`config.mk`:
```
export PLATFORM = ihp-sg13g2
export DESIGN_NAME = bank_joltage_select
export DESIGN_NICKNAME = d
export VERILOG_FILES = /design/src/rtl/bank_joltage_select_pkg.sv /design/src/rtl/bank_horner_conv.sv /design/src/rtl/bank_joltage_select.sv
export SDC_FILE = /design/constraint.sdc
export NUM_CORES = 1
export LEC_CHECK = 0
export BUFFER_PORTS_ARGS = -buffer_cell sg13g2_buf_2
export CORE_MARGIN = 22
export CORE_UTILIZATION = 34
export CTS_CLUSTER_SIZE = 8
export DETAILED_ROUTE_END_ITERATION = 12
export REMOVE_ABC_BUFFERS = 1
export SETUP_SLACK_MARGIN = 0.2
export SLEW_MARGIN = 40
export SYNTH_ARGS = -nofsm -noshare
export SYNTH_HDL_FRONTEND = slang
export SYNTH_SLANG_ARGS = --single-unit
```
`constraint.sdc`:
```
create_clock -name clk -period 2.7 [get_ports clk]
set_clock_uncertainty 0.15 [all_clocks]
set_input_delay 0.81 -clock clk [delete_from_list [all_inputs] [get_ports clk]]
set_output_delay 0.81 -clock clk [all_outputs]
set_load 0.01 [all_outputs]
```
`src/rtl/bank_joltage_select_pkg.sv`:
```
// Shared constants, FSM encoding and width helper for the day-3 bank joltage pipeline.
package day3_pkg;

  localparam int DIGIT_W = 4;
  localparam int MAX_K   = 12;

  typedef enum logic [1:0] {
    COLLECT = 2'd0,
    CONVERT = 2'd1,
    EMIT    = 2'd2
  } state_t;

  // Smallest width (at least 1) able to index n distinct values.
  function automatic int ceil_log2(input int n);
    int w;
    w = 1;
    for (int i = 1; i < 31; i++) begin
      if ((1 << i) < n) w = i + 1;
    end
    return w;
  endfunction

endpackage

```
`src/rtl/bank_horner_conv.sv`:
```
// Serial Horner converter: folds K decimal slots (slot 0 most significant) into
// a binary value, one digit per cycle, starting one cycle after i_start.
module bank_horner_conv
  import day3_pkg::*;
#(
  parameter int K     = 2,
  parameter int OUT_W = 40
) (
  input  logic                 clk,
  input  logic                 rst,
  input  logic                 i_start,
  input  logic [K*DIGIT_W-1:0] i_slots,
  output logic                 o_done,
  output logic [OUT_W-1:0]     o_acc
);

  localparam int PTR_W = ceil_log2(K);

  logic               r_busy;
  logic [PTR_W-1:0]   r_ptr;
  logic [OUT_W-1:0]   r_acc;
  logic [DIGIT_W-1:0] w_digit;
  logic [OUT_W-1:0]   w_acc_next;

  // Digit mux and acc*10 + digit; o_done marks the cycle whose edge lands the final digit.
  always_comb begin
    w_digit = '0;
    for (int j = 0; j < K; j++) begin
      if (int'(r_ptr) == j) begin
        w_digit = i_slots[j*DIGIT_W +: DIGIT_W];
      end else begin
        w_digit = w_digit;
      end
    end
    w_acc_next = (r_acc << 3) + (r_acc << 1) + {{(OUT_W-DIGIT_W){1'b0}}, w_digit};
    o_done     = r_busy && (int'(r_ptr) == K - 1);
  end

  // Accumulator and pointer sequencing.
  always_ff @(posedge clk) begin
    if (rst) begin
      r_busy <= 1'b0;
      r_ptr  <= '0;
      r_acc  <= '0;
    end else if (i_start) begin
      r_busy <= 1'b1;
      r_ptr  <= '0;
      r_acc  <= '0;
    end else if (r_busy) begin
      r_acc <= w_acc_next;
      r_ptr <= r_ptr + 1'b1;
      if (o_done) r_busy <= 1'b0;
    end
  end

  assign o_acc = r_acc;

endmodule

```
`src/rtl/bank_joltage_select.sv`:
```
// Streams one bank of decimal digits, greedily keeps the K digits forming the
// largest number, converts it to binary and offers it over valid/ready.
module bank_joltage_select
  import day3_pkg::*;
#(
  parameter int LINE_LEN = 100,
  parameter int K        = 2,
  parameter int OUT_W    = 40
) (
  input  logic               clk,
  input  logic               rst,
  input  logic               in_valid,
  output logic               in_ready,
  input  logic [DIGIT_W-1:0] in_digit,
  input  logic               in_last,
  output logic               out_valid,
  input  logic               out_ready,
  output logic [OUT_W-1:0]   out_value,
  output logic               err
);

  localparam int IDX_W  = ceil_log2(LINE_LEN);
  localparam int SIZE_W = ceil_log2(K + 1);
  localparam logic [IDX_W-1:0] LAST_IDX = IDX_W'(LINE_LEN - 1);

  state_t               r_state;
  state_t               w_state_next;
  logic [IDX_W-1:0]     r_idx;
  logic [SIZE_W-1:0]    r_size;
  logic [DIGIT_W-1:0]   r_slot [K];
  logic                 r_err;

  logic                 w_beat;
  logic                 w_bad_digit;
  logic                 w_overrun;
  logic                 w_early_last;
  logic                 w_start;
  logic                 w_emit_done;
  logic                 w_conv_done;
  logic [DIGIT_W-1:0]   w_digit;
  logic [K-1:0]         w_hit;
  logic                 w_found;
  logic [SIZE_W-1:0]    w_sel;
  logic [K*DIGIT_W-1:0] w_slot_vec;
  int                   w_lo;
  int                   w_hi;

  function automatic logic [SIZE_W-1:0] first_hit(input logic [K-1:0] hit);
    logic [SIZE_W-1:0] sel;
    sel = '0;
    for (int j = K - 1; j >= 0; j--) begin
      if (hit[j]) sel = SIZE_W'(j);
    end
    return sel;
  endfunction

  // Beat qualification and error classification.
  always_comb begin
    w_beat       = in_valid && (r_state == COLLECT);
    w_bad_digit  = (in_digit > DIGIT_W'(9));
    w_digit      = w_bad_digit ? '0 : in_digit;
    w_overrun    = (r_idx == LAST_IDX) && !in_last;
    w_early_last = in_last && (r_idx != LAST_IDX);
    w_start      = w_beat && in_last;
    w_emit_done  = (r_state == EMIT) && out_ready;
  end

  // Single-cycle greedy slot choice; lo reserves room for the digits still to come.
  always_comb begin
    w_lo  = (K > LINE_LEN - int'(r_idx)) ? (K - LINE_LEN + int'(r_idx)) : 0;
    w_hi  = (int'(r_size) < K - 1) ? int'(r_size) : (K - 1);
    w_hit = '0;
    for (int j = 0; j < K; j++) begin
      w_hit[j] = (j >= w_lo) && (j <= w_hi) &&
                 ((j == int'(r_size)) || (w_digit > r_slot[j]));
    end
    w_found = |w_hit;
    w_sel   = first_hit(w_hit);
  end

  // Slots beyond size are stale and must read as zero for the converter.
  always_comb begin
    w_slot_vec = '0;
    for (int j = 0; j < K; j++) begin
      w_slot_vec[j*DIGIT_W +: DIGIT_W] = (j < int'(r_size)) ? r_slot[j] : '0;
    end
  end

  // FSM next-state and handshake outputs.
  always_comb begin
    w_state_next = r_state;
    in_ready     = (r_state == COLLECT);
    out_valid    = (r_state == EMIT);
    case (r_state)
      COLLECT: w_state_next = w_start     ? CONVERT : COLLECT;
      CONVERT: w_state_next = w_conv_done ? EMIT    : CONVERT;
      EMIT:    w_state_next = out_ready   ? COLLECT : EMIT;
      default: w_state_next = COLLECT;
    endcase
  end

  // FSM state register.
  always_ff @(posedge clk) begin
    if (rst) begin
      r_state <= COLLECT;
    end else begin
      r_state <= w_state_next;
    end
  end

  // Slot, index and sticky error registers.
  always_ff @(posedge clk) begin
    if (rst) begin
      r_idx  <= '0;
      r_size <= '0;
      r_err  <= 1'b0;
      for (int j = 0; j < K; j++) r_slot[j] <= '0;
    end else begin
      if (w_beat && (w_bad_digit || w_early_last || w_overrun)) r_err <= 1'b1;
      if (w_emit_done) begin
        r_idx  <= '0;
        r_size <= '0;
        for (int j = 0; j < K; j++) r_slot[j] <= '0;
      end else if (w_beat && !w_overrun) begin
        if (w_found) begin
          r_slot[w_sel] <= w_digit;
          r_size        <= w_sel + 1'b1;
        end
        if (!in_last) r_idx <= r_idx + 1'b1;
      end
    end
  end

  bank_horner_conv #(
    .K     (K),
    .OUT_W (OUT_W)
  ) u_conv (
    .clk     (clk),
    .rst     (rst),
    .i_start (w_start),
    .i_slots (w_slot_vec),
    .o_done  (w_conv_done),
    .o_acc   (out_value)
  );

  assign err = r_err;

endmodule

```
[After elaboration in Yosys (flattened, before gate mapping)]
Memories as Yosys holds them, arrays and structs flattened.
Index checks and enable logic that the tools add are counted.
Widths: inputs -> output; s select.
Cells by class
  $add $sub $neg: 7
  magnitude comparators: 11
  equality and inequality tests: 5
  mux-type cells: 30
  bitwise gates (word level): 3
  reductions and logical operators: 26
Operator list (count)
  $add 40x4->40: 1
  $add 40x40->40: 1
  $ge 1x32->1 const A: 1
  $ge 2x32->1 const A: 1
  $mux 32: 1
  $mux 4: 7
  $mux 1: 17
  $logic_and 1x1->1: 12
  $add 8x8->9 const A: 1
  $gt 3x8->1 const A: 1
  $gt 4x4->1: 2
  $mux 2: 4
  $sub 7x7->8 const A: 1
  $add 7x1->7 const B: 1
  $eq 7x7->1 const B: 1
  $ne 7x7->1 const B: 1
  $pmux 2 s3: 1
  $reduce_or 2->1: 3
  $gt 4x4->1 const B: 1
  $le 1x2->1 const A: 2
  $logic_not 2->1: 2
  $logic_or 1x1->1: 4
  $lt 1x2->1 const A: 2
  $reduce_and 2->1: 2
  other kinds (10): 12
Storage, ports and cells
  bits in registers: 54
  bits in writable memories: 8
  bits of input ports: 9
  output and inout port bits: 43
  word-level logic and storage cells: 90
  memories: 1
Memories
  r_slot: depth 2, width 4, read ports 2, clocked after memory_dff 0, wr ports 2, line bank_joltage_select.sv:30  | logic [DIGIT_W-1:0] r_slot [K];

[Longest topological paths before layout]
Gate-level depths: netlist (run 1).
  word-level depth: 14
  depth in mapped cells: 15
  mapped depth without buffers: 12

[Hierarchy]
A second synthesis (run 1) with hierarchy kept.
Unflattened totals
  cells, all modules: 1104
  area, all modules: 13135.3 um^2
Modules (own cells, without submodules)
  bank_horner_conv: times used 1, cells an instance 957, area each 10905.5 um^2, sequential area each 2057.5 um^2
  bank_joltage_select: times used 1, cells an instance 147, area each 2229.9 um^2, sequential area each 979.8 um^2

[Least setup slack after synthesis (run 1)]
Ideal clock, no wire load.
  kind: reg2reg
  start: register r_size[1]
  end: register u_conv.r_acc[17], in the netlist u_conv.o_acc[17]
  library setup time: 0.119 ns
  arrival time: 1.920 ns
  data required time: 2.431 ns
  path slack: 0.511 ns
  cell stages (with the launch flop): 14
  path buffers: 2
  period minus slack after synthesis: 2.189 ns
  cells stage by stage: dfrbpq_1 -> buf_16 -> o21ai_1 -> o21ai_1 -> buf_4 -> o21ai_1 -> a21oi_2 -> nor4_2 -> o21ai_1 -> a221oi_1 -> nand3_1 -> a21o_1 -> or4_1 -> nand3_1
On the way
  word-level cells in the longest chain between the ends: 4
  elaborated cells on any way between the ends: 6
  those cells by class: add/sub (1); order compare (2); mux (3)
RTL lines
  from (decl): line bank_joltage_select.sv:29  | logic [SIZE_W-1:0] r_size;
  from (signal assigned): line bank_joltage_select.sv:127  | r_size <= w_sel + 1'b1;
  $lt 1x2->1: line bank_joltage_select.sv:85  | w_slot_vec[j*DIGIT_W +: DIGIT_W] = (j < int'(r_size)) ? r_slot[j] : '0;
  $mux 4: line bank_joltage_select.sv:85
  $mux 4 *: line bank_horner_conv.sv:29  | if (int'(r_ptr) == j) begin
  $add 40x4->40 *: line bank_horner_conv.sv:35  | w_acc_next = (r_acc << 3) + (r_acc << 1) + {{(OUT_W-DIGIT_W){1'b0}}, w_digit};
  to (signal assigned): line bank_horner_conv.sv:50  | r_acc <= w_acc_next;
  to (decl): line bank_horner_conv.sv:21  | logic [OUT_W-1:0] r_acc;
Mark *: on every way between the ends. The rest lies on a longest branch, timed or not.
A chain may end at the register's enable or synchronous reset.

[Worst setup path after layout (run 1)]
  start: register u_conv.r_acc[17], in the netlist u_conv.o_acc[17]
  end: register u_conv.r_acc[28], in the netlist u_conv.o_acc[28]
On the way
  word-level cells in the longest chain between the ends: 2
RTL lines (line)
  $add 40x40->40: bank_horner_conv.sv:35
  $add 40x4->40: bank_horner_conv.sv:35
No other way between the ends.

==> results of run 1 <==
## power breakdown
group	switching [mW]	internal (mW)
registers	0.0156	1.27
logic	0.129	0.0707
clock network	0.348	0.888
## worst paths after layout
path                           end  slack, ps  cells past startpoint              from
setup / recovery  u_conv.o_acc[28]        310                     16  u_conv.o_acc[17]
hold / removal          r_state[0]        160                      1        r_state[1]
setup reg to reg  u_conv.o_acc[28]        310                     16  u_conv.o_acc[17]
hold reg to reg         r_state[0]        160                      1        r_state[1]
## registers in the layout (all words and copies together), names as in the netlist
name           cells
u_conv.r_ptr       1
r_size             2
u_conv.r_busy      1
r_state            2
r_idx              7
u_conv.o_acc      40
err                1
r_slot             8
## repair_timing
item	4_1_cts	5_1_grt
endpoints found under the setup margin	11	22
pin swaps	5	23
setup buffers	10	31
resized for setup	1	42
## cells in the mapped netlist (3+ instances only)
cell type  instances
nand2b_1          31
inv_1             44
or3_1             19
nor3_1            43
xnor2_1           80
buf_1             69
buf_2             14
nand3b_1           3
inv_2              5
nor2_1           141
buf_8             13
dfrbpq_1          62
o21ai_1          127
and2_1            20
nand4_1           16
a22oi_1           28
buf_4              3
a21oi_1          106
nor2b_1           24
a221oi_1          22
xor2_1            30
nor4_2             4
nand2_1          127
nand3_1           50
or2_1             19
and3_1             8
mux2_1            11
nor4_1             8
a21o_1            21
## layout by cell type, fill, tap and decap left out, types with 2 or more instances in the layout
master    Yosys  final
or2_1        19     19
xor2_1       30     30
or4_1         2      2
a221oi_1     22     22
buf_16        2     16
nor3_2        0      4
or3_1        19     19
nor4_1        8      6
nor2b_2       0      2
buf_4         3      9
nand3b_1      3      3
nand2b_1     31     30
nand3_1      50     50
a21oi_2       1      4
nand2_1     127    124
xnor2_1      80     80
inv_2         5      5
nor4_2        4      6
nand2b_2      1      2
mux2_1       11     11
nor2_1      141    140
tiehi         1     62
dfrbpq_1     62     56
dfrbpq_2      0      6
and2_1       20     20
buf_1        69    132
nand4_1      16     16
nand2_2       0      3
nor3_1       43     39
inv_1        44     46
o21ai_1     127    127
buf_2        14     73
nor2b_1      24     22
a21o_1       21     21
a21oi_1     106    103
and3_1        8      8
a22oi_1      28     28
## kinds of logic after synthesis
kind of cell | count (synthesis) | synth area share [%]
flip-flops | 62 | 22.2
XOR/XNOR | 110 | 11.7
multiplexers | 11 | 1.46
AO/OA/AOI/OAI | 305 | 22.1
other | 1 | 0.0531
AND/OR/NAND/NOR | 519 | 32.6
buffers and inverters | 150 | 9.84
## routing by layer
metal   wire length, um  GRT usage, %  up-vias
Metal1                -             -     4316
Metal2            16700          17.5     3872
Metal3            14000          11.0      200
Metal4              939       0.00738        0
Metal5                0             0        -
## per-stage QoR
stage / utilization, % / total power, mW / std cells / hold slack, ps
after floorplan: - / 1.42 / 1118 / 124
after global placement: 36.6 / 1.49 / 1291 / 143
after detailed placement: 36.6 / 1.49 / 1291 / 143
after CTS: 38.7 / 2.73 / 1320 / 156
after global routing: 39.8 / 2.81 / 1351 / 182
final: 39.8 / 2.72 / 1351 / 159
## final cells by class
class	count	share of cell area [%]
Tie cell	62	2.88
Timing Repair Buffer	214	11.2
Multi-Input combinational cell	945	59.8
Inverter	49	1.76
Sequential cell	62	19.5
Clock inverter	2	0.0696
Clock buffer	17	4.79
==> results.sh, run 1 <==
export IMPL_io_pins=52
export IMPL_start_util_pct=34.7
export IMPL_cts_made_buffers=17
export IMPL_dieArea_um2=59700
export IMPL_taps=0
export IMPL_numClockSinks=62
export IMPL_routabilityCongestion=0.488
export IMPL_die_h_um=244
export IMPL_remaining_drc_errors=0
export IMPL_post_place_ws_ps=68.7
export IMPL_worstMarginPinSlew_ps=303
export IMPL_grt_pass1_vias=8032
export IMPL_synth_warnings=1
export IMPL_via_per_inst=6.21
export IMPL_synth_yosys_seq_area_share_pct=22.2
export IMPL_max_cap_viol_count=0
export IMPL_nNetsFinal=1360
export IMPL_clock_fmax_mhz=418
export IMPL_violations="max-fanout violations"
export IMPL_critPathCaptureType="register"
export IMPL_drt_pass1_iter_count=4
export IMPL_antennaDiodeCount=0
export IMPL_synth_top_area_share_pct=22.2
export IMPL_crit_top_cell="buf_1"
export IMPL_place_area_um2=14400
export IMPL_drv_fanout=1
export IMPL_drtAntennaViolNets=0
export IMPL_power_density_nw_per_um2=174
export IMPL_fp_row_count=52
export IMPL_critPathTopFamily="buffers and inverters"
export IMPL_fin_tns_setup_ps=0
export IMPL_clk_latency_ps=310
export IMPL_htreeDepth=4
export IMPL_syn2layout_area_growth_pct=14.6
export IMPL_timing_critical_path_buf_inv=5
export IMPL_syn_area_per_cell_um2=11.8
export IMPL_final_fill_count=2629
export IMPL_io_buffer_count=51
export IMPL_critPathArrivalTime_ps=2410
export IMPL_yosysTopAreaCell="dfrbpq_1"
export IMPL_crit_path_max_incr_delay_ps=230
export IMPL_clkTransAtPathRegs_ps=30
export IMPL_ff_latch_area_um2=3050
export IMPL_holdCritPathClass="reg2reg"
export IMPL_outcome="complete, but fails checks"
export IMPL_finalWorstPathRequiredPeriod_ps=2390
export IMPL_path_class="reg2reg"
export IMPL_critPathMaxFanout=7
export IMPL_cts_root_buf="buf_8"
export IMPL_die_x_um=244
export IMPL_ys_types=37
export IMPL_vias=8388
export IMPL_leakage_nw=1530
export IMPL_synth_seq_cells=62
export IMPL_slowest_stage="dfrbpq_1"
export IMPL_ir_worst_vdd_mv=14.2
export IMPL_finalHoldViolCount=0
export IMPL_drt_iter0_markers=402
export IMPL_cts_tree="done"
export IMPL_wirelength_um=31600
export IMPL_core_area_um2=39300
export IMPL_grt_use_total_pct=6.95
export IMPL_yosys_top_cells_area="dfrbpq_1, xnor2_1, o21ai_1, nor2_1, a21oi_1"
export IMPL_grt_start_max_net_pins=17
export IMPL_cts_buffer_depth=2
export IMPL_ctsHoldBuffers=0
export IMPL_grt_pass1_wl_um=49700
export IMPL_wire_per_inst_um=23.4
export IMPL_drv_slew=0
export IMPL_fin_crit_sh_pct=88.6
export IMPL_dp_hpwl_um=25100
export IMPL_syn_inst=1158
export IMPL_finalInstanceArea_um2=15600
export IMPL_worstPathCellList="buf_1 > buf_1 > nand2_1 > nor3_1 > nor3_1 > o21ai_1 > a221oi_1 > o21ai_1 > buf_2 > buf_1 > a22oi_1 > nor3_1 > nor4_2 > buf_1 > xnor2_1 > o21ai_1"
export IMPL_setup_viol=0
export IMPL_start_kind="register"
export IMPL_worst_slack_ps=307
export IMPL_syn_cell_area_um2=13700
export IMPL_antenna_found_initial=0
export IMPL_drive_gt1_share_pct=9.92
export IMPL_synthFlopType="dfrbpq_1"
export IMPL_multi_input_area_um2=9360
export IMPL_slew_headroom_pct=87.9
export IMPL_globalRouteOverflowTotal=0
export IMPL_required_ps=2720
export IMPL_rsz0062_at_grt="true"
Power figures use the tool's default switching activity.
==> inputs of run 2 (changes only) <==
--- a/config.mk
+++ b/config.mk
@@ -6,6 +6,7 @@
 export NUM_CORES = 1
 export LEC_CHECK = 0
 export BUFFER_PORTS_ARGS = -buffer_cell sg13g2_buf_2
+export CORE_ASPECT_RATIO = 0.6
 export CORE_MARGIN = 22
 export CORE_UTILIZATION = 34
 export CTS_CLUSTER_SIZE = 8
==> results.sh, run 2 (synthesis results as in run 1) <==
export IMPL_rsz0062_at_grt="true"
export IMPL_critPathCaptureType="register"
export IMPL_drtAntennaViolNets=0
export IMPL_final_fill_count=2598
export IMPL_grt_start_max_net_pins=17
export IMPL_io_buffer_count=51
export IMPL_combPwrFrac_pct=7.4
export IMPL_required_ps=2720
export IMPL_final_common_cell="nor2_1"
export IMPL_drv_slew=0
export IMPL_slew_headroom_pct=86.6
export IMPL_drive_gt1_share_pct=10.2
export IMPL_drt_iter0_markers=447
export IMPL_start_kind="register"
export IMPL_ff_latch_area_um2=3050
export IMPL_vias=8196
export IMPL_finalHoldViolCount=0
export IMPL_layout_common_cells="nor2_1, buf_1, o21ai_1, nand2_1, a21oi_1"
export IMPL_internal_power_mw=2.23
export IMPL_ir_worst_vdd_mv=3.71
export IMPL_switchingPower_mw=0.514
export IMPL_die_x_um=303
export IMPL_worstMarginPinSlew_ps=335
export IMPL_globalRouteOverflowTotal=0
export IMPL_violations="max-fanout violations"
export IMPL_cts_made_buffers=17
export IMPL_io_pins=52
export IMPL_wirelength_um=33100
export IMPL_antennaDiodeCount=0
export IMPL_grt_pass1_wl_um=51300
export IMPL_dp_hpwl_um=26400
export IMPL_routabilityCongestion=0.495
export IMPL_die_h_um=199
export IMPL_htreeDepth=4
export IMPL_fin_tns_setup_ps=0
export IMPL_max_cap_viol_count=0
export IMPL_largest_reg_flops=40
export IMPL_p_seq_share_pct=46.9
export IMPL_via_per_inst=6.03
export IMPL_p_clk_share_pct=45.7
export IMPL_remaining_drc_errors=0
export IMPL_nNetsFinal=1369
export IMPL_holdWs_ps=138
export IMPL_numClockSinks=62
export IMPL_p_sw_share_pct=18.7
export IMPL_dieArea_um2=60300
export IMPL_clock_fmax_mhz=419
export IMPL_critPathArrivalTime_ps=2410
export IMPL_path_class="reg2reg"
export IMPL_setup_viol=0
export IMPL_syn2layout_area_growth_pct=15.4
export IMPL_clk_latency_ps=300
export IMPL_fp_row_count=40
export IMPL_leakage_nw=1510
export IMPL_critPathMaxFanout=8
export IMPL_worst_slack_ps=311
export IMPL_cts_buffer_depth=2
export IMPL_fin_crit_sh_pct=88.5
export IMPL_clkTransAtPathRegs_ps=30
export IMPL_place_area_um2=14400
export IMPL_p_total_mw=2.74
export IMPL_taps=0
export IMPL_drv_fanout=1
export IMPL_drt_pass1_iter_count=4
export IMPL_grt_pass1_vias=8325
export IMPL_multi_input_area_um2=9360
export IMPL_finalInstanceArea_um2=15800
export IMPL_core_area_um2=39000
export IMPL_post_place_ws_ps=13.2
export IMPL_cts_tree="done"
export IMPL_finalWorstPathRequiredPeriod_ps=2390
export IMPL_holdCritPathClass="reg2reg"
export IMPL_ctsHoldBuffers=0
export IMPL_antenna_found_initial=0
export IMPL_power_density_nw_per_um2=174
export IMPL_outcome="complete, but fails checks"
export IMPL_grt_use_total_pct=7.06
export IMPL_cts_root_buf="buf_8"
export IMPL_start_util_pct=35.0
export IMPL_wire_per_inst_um=24.3
run 2: final timing paths:
| check | startpoint | end | slack (ps) | cells past startpoint |
|---|---|---|---|---|
| max | u_conv.o_acc[12] | u_conv.o_acc[32] | 310 | 14 |
| min | u_conv.o_acc[39] | u_conv.o_acc[39] | 140 | 2 |
| max reg2reg | u_conv.o_acc[12] | u_conv.o_acc[32] | 310 | 14 |
| min reg2reg | u_conv.o_acc[39] | u_conv.o_acc[39] | 140 | 2 |
run 2: metrics by stage:
step	cells	util (%)
CTS	1331	39.3
detailed placement	1296	37.0
global route	1360	40.4
finish	1360	40.4
global placement	1296	37.0
floorplan	1118	-
run 2: repair_timing:
action	4_1_cts	5_1_grt
setup buffers	16	29
resized for setup	1	50
setup endpoints to repair	14	20
pin swaps	10	25
run 2: area by class of cell:
cell class | instances | area share, %
flip-flops and latches | 62 | 19.4
clock buffers | 17 | 4.76
clock inverters | 2 | 0.0691
repair buffers | 223 | 11.8
multi-input cells | 945 | 59.4
inverters | 49 | 1.75
tie cells | 62 | 2.86
run 2: worst max-delay path, cell delays in order, from the launching register on:
cell      delay [ps]
dfrbpq_1         280
buf_2            180
inv_1            130
nor2_1           180
a21oi_1          110
a22oi_1          190
a21o_1           130
a221oi_1          40
buf_2            120
buf_1             80
nand4_1           50
a21oi_1          100
nor4_2           220
mux2_1           210
a21oi_1           70
run 2: metal layers:
metal   GRT usage, %  up-vias  wire, um
Metal5        0.0785        -       122
Metal4        0.0581        5       653
Metal3          13.8      150     17600
Metal2          14.3     3718     14700
Metal1             -     4323         -
run 2: power by group through the flow:
| stage | Combinational (mW) | Sequential, mW | Clock, mW |
|---|---|---|---|
| 2_1_floorplan | 0.105 | 1.31 | 0 |
| 3_3_place_gp | 0.195 | 1.30 | 0 |
| 3_5_place_dp | 0.196 | 1.30 | 0 |
| 4_1_cts | 0.198 | 1.29 | 1.28 |
| 5_1_grt | 0.226 | 1.29 | 1.33 |
| 6_report | 0.202 | 1.29 | 1.25 |
==> inputs of run 3 (changes only) <==
--- a/config.mk
+++ b/config.mk
@@ -5,12 +5,15 @@
 export SDC_FILE = /design/constraint.sdc
 export NUM_CORES = 1
 export LEC_CHECK = 0
+export ABC_AREA = 1
 export BUFFER_PORTS_ARGS = -buffer_cell sg13g2_buf_2
 export CORE_ASPECT_RATIO = 0.6
 export CORE_MARGIN = 22
-export CORE_UTILIZATION = 34
+export CORE_UTILIZATION = 50
+export CTS_CLUSTER_DIAMETER = 200
 export CTS_CLUSTER_SIZE = 8
 export DETAILED_ROUTE_END_ITERATION = 12
+export PLACE_DENSITY = 0.69
 export REMOVE_ABC_BUFFERS = 1
 export SETUP_SLACK_MARGIN = 0.2
 export SLEW_MARGIN = 40
==> results.sh, run 3 <==
export IMPL_outcome="complete, but fails checks"
export IMPL_violations="max-fanout violations, negative setup slack"
export IMPL_required_ps=2720
export IMPL_antenna_found_initial=0
export IMPL_numClockSinks=62
export IMPL_grtUsagemetal4_pct=0
export IMPL_dp_hpwl_um=15100
export IMPL_drv_fanout=1
export IMPL_vias=5239
export IMPL_drtAntennaViolNets=0
export IMPL_routabilityCongestion=0.489
export IMPL_metal3_usage_pct=14.0
export IMPL_dieArea_um2=33200
export IMPL_grt_start_max_net_pins=17
export IMPL_grt_pass1_wl_um=31100
export IMPL_ctsHoldBuffers=0
export IMPL_grt_pass1_vias=5222
export IMPL_wire_per_inst_um=21.1
export IMPL_leakage_nw=471
export IMPL_place_area_um2=10300
export IMPL_layout_common_cells="inv_1, a21oi_1, nand2_1, o21ai_1, nor2_1"
export IMPL_fin_crit_sh_pct=102
export IMPL_final_common_cell="inv_1"
export IMPL_ir_worst_vdd_mv=8.23
export IMPL_yosysTopAreaCell="dfrbpq_1"
export IMPL_crit_top_cell="nand2_2"
export IMPL_clk_latency_ps=300
export IMPL_syn_cell_area_um2=9410
export IMPL_wirelength_um=19700
export IMPL_grt_use_total_pct=8.08
export IMPL_die_x_um=221
export IMPL_slew_headroom_pct=91.2
export IMPL_syn_area_per_cell_um2=12.2
export IMPL_power_density_nw_per_um2=257
export IMPL_crit_path_max_incr_delay_ps=200
export IMPL_max_cap_viol_count=0
export IMPL_start_util_pct=52.2
export IMPL_synth_warnings=1
export IMPL_synthTopCellsByCount="inv_1, nand2_1, a21oi_1, o21ai_1, nor2_1"
export IMPL_worstMarginPinSlew_ps=219
export IMPL_antennaDiodeCount=0
export IMPL_finalInstanceArea_um2=11400
export IMPL_setup_viol=7
export IMPL_yosysMostFrequentCell="inv_1"
export IMPL_synth_top_area_share_pct=32.3
export IMPL_syn2layout_area_growth_pct=21.4
export IMPL_synth_yosys_seq_area_share_pct=32.3
export IMPL_critPathCaptureType="register"
export IMPL_core_area_um2=18000
export IMPL_drt_iter0_markers=309
export IMPL_largest_reg_flops=40
export IMPL_worst_slack_ps=-65.5
export IMPL_rsz0062_at_grt="true"
export IMPL_cts_root_buf="buf_8"
export IMPL_critPathArrivalTime_ps=2790
export IMPL_nNetsFinal=945
export IMPL_finalHoldViolCount=0
export IMPL_ys_types=28
export IMPL_finalWorstPathRequiredPeriod_ps=2770
export IMPL_via_per_inst=5.60
export IMPL_taps=0
export IMPL_drt_pass1_iter_count=4
export IMPL_critPathTopFamily="simple AND/OR/NAND/NOR gates"
export IMPL_synthFlopType="dfrbpq_1"
export IMPL_fp_row_count=27
export IMPL_htreeDepth=4
export IMPL_globalRouteOverflowTotal=0
export IMPL_clkTransAtPathRegs_ps=30
export IMPL_drive_gt1_share_pct=15.6
export IMPL_io_pins=52
export IMPL_slowest_stage="dfrbpq_2"
export IMPL_timing_critical_path_buf_inv=3
export IMPL_critPathMaxFanout=4
export IMPL_io_buffer_count=51
export IMPL_grt_busiest_layer="Metal2"
export IMPL_fin_tns_setup_ps=-294
export IMPL_cts_made_buffers=17
export IMPL_syn_inst=774
export IMPL_remaining_drc_errors=0
export IMPL_path_class="reg2reg"
export IMPL_start_kind="register"
export IMPL_drv_slew=0
export IMPL_final_fill_count=991
export IMPL_synth_seq_cells=62
export IMPL_gr_usage_metal2_pct=18.9
export IMPL_cts_tree="done"
export IMPL_cts_buffer_depth=2
export IMPL_die_h_um=150
export IMPL_holdWs_ps=129
export IMPL_clock_fmax_mhz=362
export IMPL_holdCritPathClass="reg2reg"
export IMPL_yosys_top_cells_area="dfrbpq_1, a21oi_1, xnor2_1, nand2_1, o21ai_1"
==> run 3: cell types whose count changed after synthesis, moves of 23 or more <==
cell,change
nand2_2,+34
a22oi_1,-23
nand2b_1,-24
nand2_1,-25
nand3_1,-30
xnor2_1,-25
nor3_1,-23
buf_1,-33
nor2_1,-74
inv_1,+66
o21ai_1,-52
==> run 3: worst register-to-register path, delay by kind of cell (launching register included) <==
| kind | cells | stage delay, ps |
|---|---|---|
| XOR/XNOR | 1 | 100 |
| buffers and inverters | 3 | 180 |
| flip-flops | 1 | 200 |
| AND/OR/NAND/NOR | 29 | 1870 |
| AO/OA/AOI/OAI | 2 | 130 |
==> run 3: worst paths after layout <==
check / from / to / slack, ps / depth (start not counted)
setup / recovery: r_size[1] / u_conv.o_acc[32] / -70 / 35
hold / removal: err / err / 130 / 2
setup reg to reg: r_size[1] / u_conv.o_acc[32] / -70 / 35
hold reg to reg: err / err / 130 / 2
==> run 3: cell families after synthesis <==
| logic type | synth area share (%) |
|---|---|
| AND/OR/NAND/NOR | 25.2 |
| AO/OA/AOI/OAI | 17.6 |
| other | 0.0771 |
| flip-flops | 32.3 |
| buffers and inverters | 9.26 |
| XOR/XNOR | 15.6 |
==> run 3: where the power goes <==
group          total (mW)  internal, mW  switching, mW
clock                1.23         0.887          0.344
combinational       0.350         0.141          0.209
sequential           1.36          1.31         0.0513
total                2.94          2.33          0.604
==> run 3: metal layers <==
metal	share of wire, %	up-vias	wire (um)
Metal3	47	151	9340
Metal2	49	2328	9610
Metal4	3.7	5	739
Metal5	0.31	-	61
Metal1	-	2755	-
==> run 3: layout make-up <==
type	count	area [um^2]	share of cell area, %
clock buffer	17	749	6.56
clock inverter	2	10.9	0.0953
inverter	111	610	5.34
multi-input combinational	564	5600	49.0
sequential	62	3040	26.6
tie	62	450	3.94
timing repair buffer	118	963	8.44
==> run 3: repair_timing <==
item,CTS,global route
gates resized for setup,15,19
cloned,0,0
setup buffers,22,15
endpoints found under the setup margin,15,21
pin swaps,11,10
==> run 3: metrics by stage <==
stage | std cells | total power [mW] | setup slack (ps) | util, %
6_report | 936 | 2.94 | -65.5 | 63.4
5_1_grt | 936 | 3.05 | -306 | 63.4
4_1_cts | 921 | 2.95 | 65.9 | 62.4
3_5_place_dp | 880 | 1.71 | -33.0 | 57.0
3_3_place_gp | 880 | 1.70 | 41.2 | 57.0
2_1_floorplan | 799 | 1.59 | 248 | -
